[config.mk]
export PLATFORM = asap7
export DESIGN_NAME = fb_scheduler
export DESIGN_NICKNAME = d
export VERILOG_FILES = /design/src/rtl/fb_scheduler.sv
export SDC_FILE = /design/constraint.sdc
export NUM_CORES = 1
export LEC_CHECK = 0
export BUFFER_PORTS_ARGS = -buffer_cell BUFx2_ASAP7_75t_R
export CAP_MARGIN = 20
export CORE_UTILIZATION = 58
export CORNER = BC
export CTS_CLUSTER_SIZE = 16
export DETAILED_ROUTE_END_ITERATION = 8
export GPL_TIMING_DRIVEN = 1
export PLACE_DENSITY = 0.85
export SLEW_MARGIN = 20
export SYNTH_ARGS = -nofsm -noshare
export SYNTH_HDL_FRONTEND = slang
export SYNTH_SLANG_ARGS = --single-unit
[constraint.sdc]
# times in ps, capacitances in fF
create_clock -name Clk -period 746 [get_ports Clk]
set_clock_uncertainty 15 [all_clocks]
set_input_delay 111.9 -clock Clk [delete_from_list [all_inputs] [get_ports Clk]]
set_output_delay 111.9 -clock Clk [all_outputs]
set_load 1 [all_outputs]
[src/rtl/fb_scheduler.sv]
// Double-buffered framebuffer port scheduler: scanout > clear > writer on one single-port RAM.
// Scan data returns one cycle after scan_req; writes are stalled (wr_ready=0) by scanout or a pending swap/clear.
module fb_scheduler #(
  parameter int          FB_W      = 320,
  parameter int          FB_H      = 240,
  parameter logic [2:0]  CLR_COLOR = 3'b000
) (
  input  logic        Clk,
  input  logic        Reset,
  input  logic        new_frame,
  input  logic        scan_req,
  input  logic [8:0]  scan_x,
  input  logic [7:0]  scan_y,
  output logic [2:0]  scan_data,
  output logic        scan_valid,
  input  logic        wr_valid,
  output logic        wr_ready,
  input  logic [8:0]  wr_x,
  input  logic [7:0]  wr_y,
  input  logic [2:0]  wr_color,
  input  logic        swap_req,
  input  logic        clear_on_swap,
  output logic        swap_done,
  output logic        busy,
  output logic        front_bank,
  output logic [17:0] mem_addr,
  output logic        mem_we,
  output logic [2:0]  mem_wdata,
  input  logic [2:0]  mem_rdata
);

  localparam int unsigned LP_PIX      = FB_W * FB_H;
  localparam logic [17:0] LP_BANK_OFS = 18'(LP_PIX);
  localparam logic [16:0] LP_LAST     = 17'(LP_PIX - 1);

  typedef enum logic [1:0] {RUN = 2'd0, WAIT_VB = 2'd1, CLEAR = 2'd2} state_t;

  state_t      r_state;
  state_t      w_state_nxt;
  logic        r_front;
  logic        r_nf_q;
  logic        r_clr_flag;
  logic        r_scan_vld;
  logic        r_swap_done;
  logic [16:0] r_clr_cnt;

  logic        w_nf_rise;
  logic        w_commit;
  logic        w_clr_wr;
  logic        w_clr_last;
  logic        w_busy;
  logic        w_wr_rdy;
  logic        w_wr_fire;
  logic        w_wr_inb;
  logic [17:0] w_front_base;
  logic [17:0] w_back_base;
  logic [17:0] w_scan_addr;
  logic [17:0] w_wr_addr;
  logic [17:0] w_clr_addr;
  logic [17:0] w_addr;
  logic        w_we;
  logic [2:0]  w_wdata;

  assign w_nf_rise  = new_frame & ~r_nf_q;
  assign w_clr_last = (r_clr_cnt == LP_LAST);

  always_ff @(posedge Clk) begin
    if (!Reset) r_state <= RUN;
    else        r_state <= w_state_nxt;
  end

  always_comb begin
    w_state_nxt = r_state;
    case (r_state)
      RUN:     if (swap_req)  w_state_nxt = WAIT_VB;
      WAIT_VB: if (w_nf_rise) w_state_nxt = r_clr_flag ? CLEAR : RUN;
      CLEAR:   if (w_clr_wr && w_clr_last) w_state_nxt = RUN;
      default: w_state_nxt = RUN;
    endcase
  end

  // Clear steps only in cycles the scanout leaves the RAM free.
  always_comb begin
    w_busy   = 1'b0;
    w_commit = 1'b0;
    w_clr_wr = 1'b0;
    case (r_state)
      WAIT_VB: begin
        w_busy   = 1'b1;
        w_commit = w_nf_rise;
      end
      CLEAR: begin
        w_busy   = 1'b1;
        w_clr_wr = ~scan_req;
      end
      default: ;
    endcase
  end

  always_ff @(posedge Clk) begin
    if (!Reset) begin
      r_front     <= 1'b0;
      r_nf_q      <= 1'b0;
      r_clr_flag  <= 1'b0;
      r_clr_cnt   <= '0;
      r_scan_vld  <= 1'b0;
      r_swap_done <= 1'b0;
    end else begin
      r_nf_q      <= new_frame;
      r_scan_vld  <= scan_req;
      r_swap_done <= w_commit;
      if (w_commit) r_front <= ~r_front;
      if (r_state == RUN && swap_req) r_clr_flag <= clear_on_swap;
      if (w_clr_wr) r_clr_cnt <= w_clr_last ? '0 : r_clr_cnt + 17'd1;
    end
  end

  assign w_front_base = r_front ? LP_BANK_OFS : 18'd0;
  assign w_back_base  = r_front ? 18'd0 : LP_BANK_OFS;
  assign w_scan_addr  = w_front_base + 18'(scan_y) * 18'(FB_W) + 18'(scan_x);
  assign w_wr_addr    = w_back_base + 18'(wr_y) * 18'(FB_W) + 18'(wr_x);
  assign w_clr_addr   = w_back_base + 18'(r_clr_cnt);

  assign w_wr_rdy  = (r_state == RUN) & Reset & ~scan_req;
  assign w_wr_fire = wr_valid & w_wr_rdy;
  assign w_wr_inb  = (32'(wr_x) < FB_W) && (32'(wr_y) < FB_H);

  always_comb begin
    w_addr  = w_wr_addr;
    w_we    = 1'b0;
    w_wdata = wr_color;
    if (scan_req) begin
      w_addr = w_scan_addr;
    end else if (w_clr_wr) begin
      w_addr  = w_clr_addr;
      w_we    = 1'b1;
      w_wdata = CLR_COLOR;
    end else if (w_wr_fire) begin
      w_we = w_wr_inb;
    end
  end

  assign mem_addr   = w_addr;
  assign mem_we     = w_we & Reset;
  assign mem_wdata  = w_wdata;
  assign wr_ready   = w_wr_rdy;
  assign scan_valid = r_scan_vld & Reset;
  assign scan_data  = scan_valid ? mem_rdata : 3'd0;
  assign swap_done  = r_swap_done & Reset;
  assign busy       = w_busy & Reset;
  assign front_bank = r_front & Reset;

endmodule

[Yosys cells after proc, flatten, opt, wreduce, memory -nomap -nowiden]
Cells that the tools add are included.
Storage, ports and cells
  flip-flop bits (word level): 24
  output and inout port bits: 30
Operators by class
  add/sub/neg operators: 6
  multipliers: 2
  $lt $le $gt $ge: 2
  equality and inequality tests: 6
  multiplexer cells: 19
  bitwise logic cells: 12
  reduce and logical (&&, ||, !) cells: 6
Operator list (number)
  $add 17x17->18: 3
  $mux 17: 3
  $add 18x9->18: 2
  $mux 18: 2
  $mul 8x3->11 const B: 2
  $add 17x1->17 const B: 1
  $eq 17x17->1 const B: 1
  $and 1x1->1: 9
  $lt 9x9->1 const B: 1
  $mux 3: 3
  $lt 8x8->1 const B: 1
  $mux 2: 4
  $mux 1: 6
  $ne 2x2->1 const B: 3
  $pmux 2 s3: 1
  $logic_and 1x1->1: 3
  $not 1->1: 3
  $reduce_and 3->1: 1
  $eq 2x1->1 const B: 1
  $eq 2x2->1 const B: 1
  $logic_not 2->1: 1
  $reduce_or 2->1: 1

[Longest topological paths before layout]
  depth after elaboration: 8
  mapped depth: 17
  depth with buffers taken out: 16

[Worst setup path after synthesis]
OpenSTA, ideal clock, no wires.
  kind: input to output
  start point: in wr_y[3]
  end point: out mem_addr[16]
  arrival time: 455.8 ps
  path slack: 163.3 ps
  stages on the path: 16
  path through: BUFx2 -> XOR2x2 -> AND2x2 -> INVx1 -> FAx1 -> INVx1 -> FAx1 -> NAND2x1 -> AOI21x1 -> FAx1 -> INVx1 -> OA21x2 -> AO21x1 -> OA211x2 -> XNOR2x2 -> AOI221x1
Between the ends
  cells in the longest elaborated chain, start to end: 5
Ends and longest elaborated chain
  start: declaration: RTL line 19  | input logic [7:0] wr_y,
  $mul 8x3->11: RTL line 121  | assign w_wr_addr = w_back_base + 18'(wr_y) * 18'(FB_W) + 18'(wr_x);
  $add 17x17->18: RTL line 121
  $add 18x9->18: RTL line 121
  $mux 18: RTL line 134  | end else if (w_clr_wr) begin
  $mux 18: RTL line 132  | if (scan_req) begin
  end: declaration: RTL line 26  | output logic [17:0] mem_addr,
No other way between the ends.

[Worst setup path in the final report]
Ends and elaborated chain as after synthesis.

==> out/results.tsv <==
stage	metric	value	unit
detailed_routing	Antenna Violating Nets Remaining	0	
synth	Seq/Total Area, Yosys	15.9	%
detailed_routing	WL per Instance	1.71	um
synth	Synth area leaders	DFFHQNx1, XNOR2x2, NAND2x1	
cts	Clock Pin Slew Worst Setup and Hold Paths	30	ps
pwr	clock share of power	12.6	%
floorplan	Core ar.	72.3	sq um
cts	Post-CTS Setup Inserts	0	
sta	crit path time final	630	ps
finish	Antenna Cells	0	
detailed_routing	detail-routed via count per cell	6.87	
hold_path	WHS Path Cells	2	
synth	post-synth top area share	15.9	%
pwr	sw frac	35.4	%
cts	clk buf depth	2	
synth	post-synth cell types	40	
pwr	Int Power	0.000123	W
synth	cells after synthesis	375	
floorplan	chip height	10.7	um
floorplan	Initial Utilization	60.9	%
detailed_routing	Initial DRT Pass Iterations	3	
synth	Seq cells post-synth	24	
floorplan	I/O Pins	77	
sta	fin. max-slew vios	0	
place	DP HPWL	705	um
grt	vias in the first global route	3267	
cts	post-CTS sizing	0	
place	# placed instances	492	
pwr	largest vdd supply drop	0.814	mV
setup_path	Setup CP Type	in -> out	
sta	Tcrit/Tclk final	84.4	%
detailed_routing	DR DRC count	0	
sta	RSZ-0062 raised after global routing	no	
synth	ys flop type	DFFHQNx1	
cts	CTS Buf Count	3	
detailed_routing	Vias	3408	
pwr	combinational share of power	60.8	%
run_status	outcome	finished, final reports clean	
sta	final setup vio count	0	
grt	largest net degree at the start of global routing	30	
floorplan	row count	31	
place	dpl ws	118	ps
synth	Post-synth top cells	INVx1, XNOR2x2, NAND2x1, AND2x2, AO21x1	
setup_path	crit-path max FO	11	
cts	worst skew pair latency	37	ps
cts	Clock Root Buffer	BUFx2	
sta	setup TNS	0	ps
setup_path	CP Data Required Time	619	ps
detailed_routing	Starting DRT DRC Count	112	
synth	cell with the most instances after synthesis	INVx1	
synth	Net Count, Synth	436	
synth	Yosys Warn Count	1	
synth	Syn Std Cell Area	44.0	sq um
cts	clk sinks	24	
setup_path	Arrival @ worst endpoint	503	ps
sta	worst slew pin tran	127	ps
pwr	leak pwr	33.9	nW
finish	share of cells above drive strength 1	47.9	%
setup_path	R2R setup slack	455	ps
setup_path	nature of the critical path endpoint	primary output	
pwr	P per Cell Area	3810	nW/um^2
place	Final Wtd Congestion	0.554	
finish	area grow syn2layout	13.8	%
finish	post-route cell area	50.1	sq um
grt	first-pass GRT wire length	1420	um
place	Post-DP Area	49.8	sq um
finish	fin cells	496	
sta	fin worst setup slack	116	ps
grt	GRT Residual Overflow	0	
floorplan	full die area	115	sq um
pwr	Sw Pwr	0.0000676	W
setup_path	reg2reg path depth	8	
sta	Slew headroom	60.2	%
place	number of buffers added on ports	76	
setup_path	Worst setup SP type	input port	
cts	CTS Hold Bufs	0	
hold_path	min-delay worst type	reg -> reg	
sta	Min Hold Slack	36.3	ps
synth	asr flop ratio synth	0	%
sta	Fmax achieved	1590	MHz
grt	Total GRT Usage	9.36	%
cts	H-tree depth reported by CTS	1	
run	max-cap viol count	0	
synth	Syn Area/Cell	0.117	sq um
pwr	Reg power frac	26.6	%
finish	nets	496	
synth	cell taking the most area after synthesis	DFFHQNx1	
detailed_routing	WL final	850	um
floorplan	chip width	10.7	um
cts	CTS tree	built	
sta	final hold vios	0	
-- cell type report --
| class | instances | area [sq um] |
|---|---|---|
| clock buffers | 4 | 0.335 |
| fillers | 416 | 22.2 |
| inverters | 39 | 1.72 |
| multi-input cells | 291 | 33.7 |
| flip-flops and latches | 24 | 7.00 |
| well taps | 62 | 1.81 |
| repair buffers | 76 | 5.54 |
-- through the flow --
step                total power (W)  utilization, %
finish                     0.000191            69.3
global route               0.000197            69.3
CTS                        0.000191            69.3
detailed placement         0.000169            68.8
global placement           0.000168            68.8
floorplan                  0.000146               -
-- final timing paths --
| kind | endpoint | from |
|---|---|---|
| max | mem_addr[16] | wr_y[3] |
| min | r_clr_cnt[2]$_SDFFE_PN0P_ | r_clr_cnt[2]$_SDFFE_PN0P_ |
| max reg2reg | r_clr_cnt[9]$_SDFFE_PN0P_ | r_state[1]$_SDFFE_PN0P_ |
| min reg2reg | r_clr_cnt[2]$_SDFFE_PN0P_ | r_clr_cnt[2]$_SDFFE_PN0P_ |
-- sequential cells by signal, summed over array words and instances (netlist names) --
| name | flops |
|---|---|
| r_swap_done | 1 |
| r_nf_q | 1 |
| r_front | 1 |
| r_scan_vld | 1 |
| r_clr_cnt | 17 |
| r_clr_flag | 1 |
| r_state | 2 |
-- layer usage --
layer | routed length, um | up-vias | GRT usage [%]
M1 | - | 1356 | -
M2 | 305 | 1822 | 21.1
M3 | 412 | 193 | 19.2
M4 | 105 | 37 | 3.35
M5 | 26 | 0 | 1.58
M6 | 0 | 0 | 0
M7 | 0 | - | 0
-- power by group through the flow --
stage	Sequential [W]	Combinational [W]	Clock (W)
2_1_floorplan	0.0000515	0.0000949	0
3_3_place_gp	0.0000526	0.000115	0
3_5_place_dp	0.0000526	0.000116	0
4_1_cts	0.0000507	0.000117	0.0000239
5_1_grt	0.0000509	0.000121	0.0000253
6_report	0.0000507	0.000116	0.0000240
-- placed cells by master (no fill, tap or decap), types with 2 or more instances in the layout --
cell       n
AO32x1     2
OAI21x1    7
OA21x2    15
MAJx2      4
NOR2x1    11
OA211x2   14
AOI221x1   2
INVx1     38
AO222x2    2
DFFHQNx1  24
BUFx2     79
AO221x1    2
AND2x2    31
OR5x1      2
OR3x1     11
AND3x1    25
OR2x2      2
AOI21x1   10
FAx1      14
OR4x1     10
AO21x1    26
AND4x1     6
NAND2x1   33
XOR2x2    14
XNOR2x2   36
-- cell families (layout without fill, tap and decap cells) --
logic type	Yosys count	count (layout)	synth area share, %
flip-flops	24	24	15.9
AND/OR/NAND/NOR	138	138	28.8
adder cells (fa/ha/maj)	18	18	7.68
XOR/XNOR	51	51	18.6
buffers and inverters	60	119	7.58
AO/OA/AOI/OAI	84	84	21.5
-- worst max-delay path: stages --
cell,delay (ps)
BUFx2,24
XOR2x2,31
AND2x2,15
INVx1,7
FAx1,33
INVx1,16
FAx1,69
NAND2x1,24
AOI21x1,14
FAx1,23
INVx1,16
OA21x2,18
AO21x1,14
OA211x2,29
XNOR2x2,22
AOI221x1,12
BUFx2,21
(Power assumes the default switching activity.)
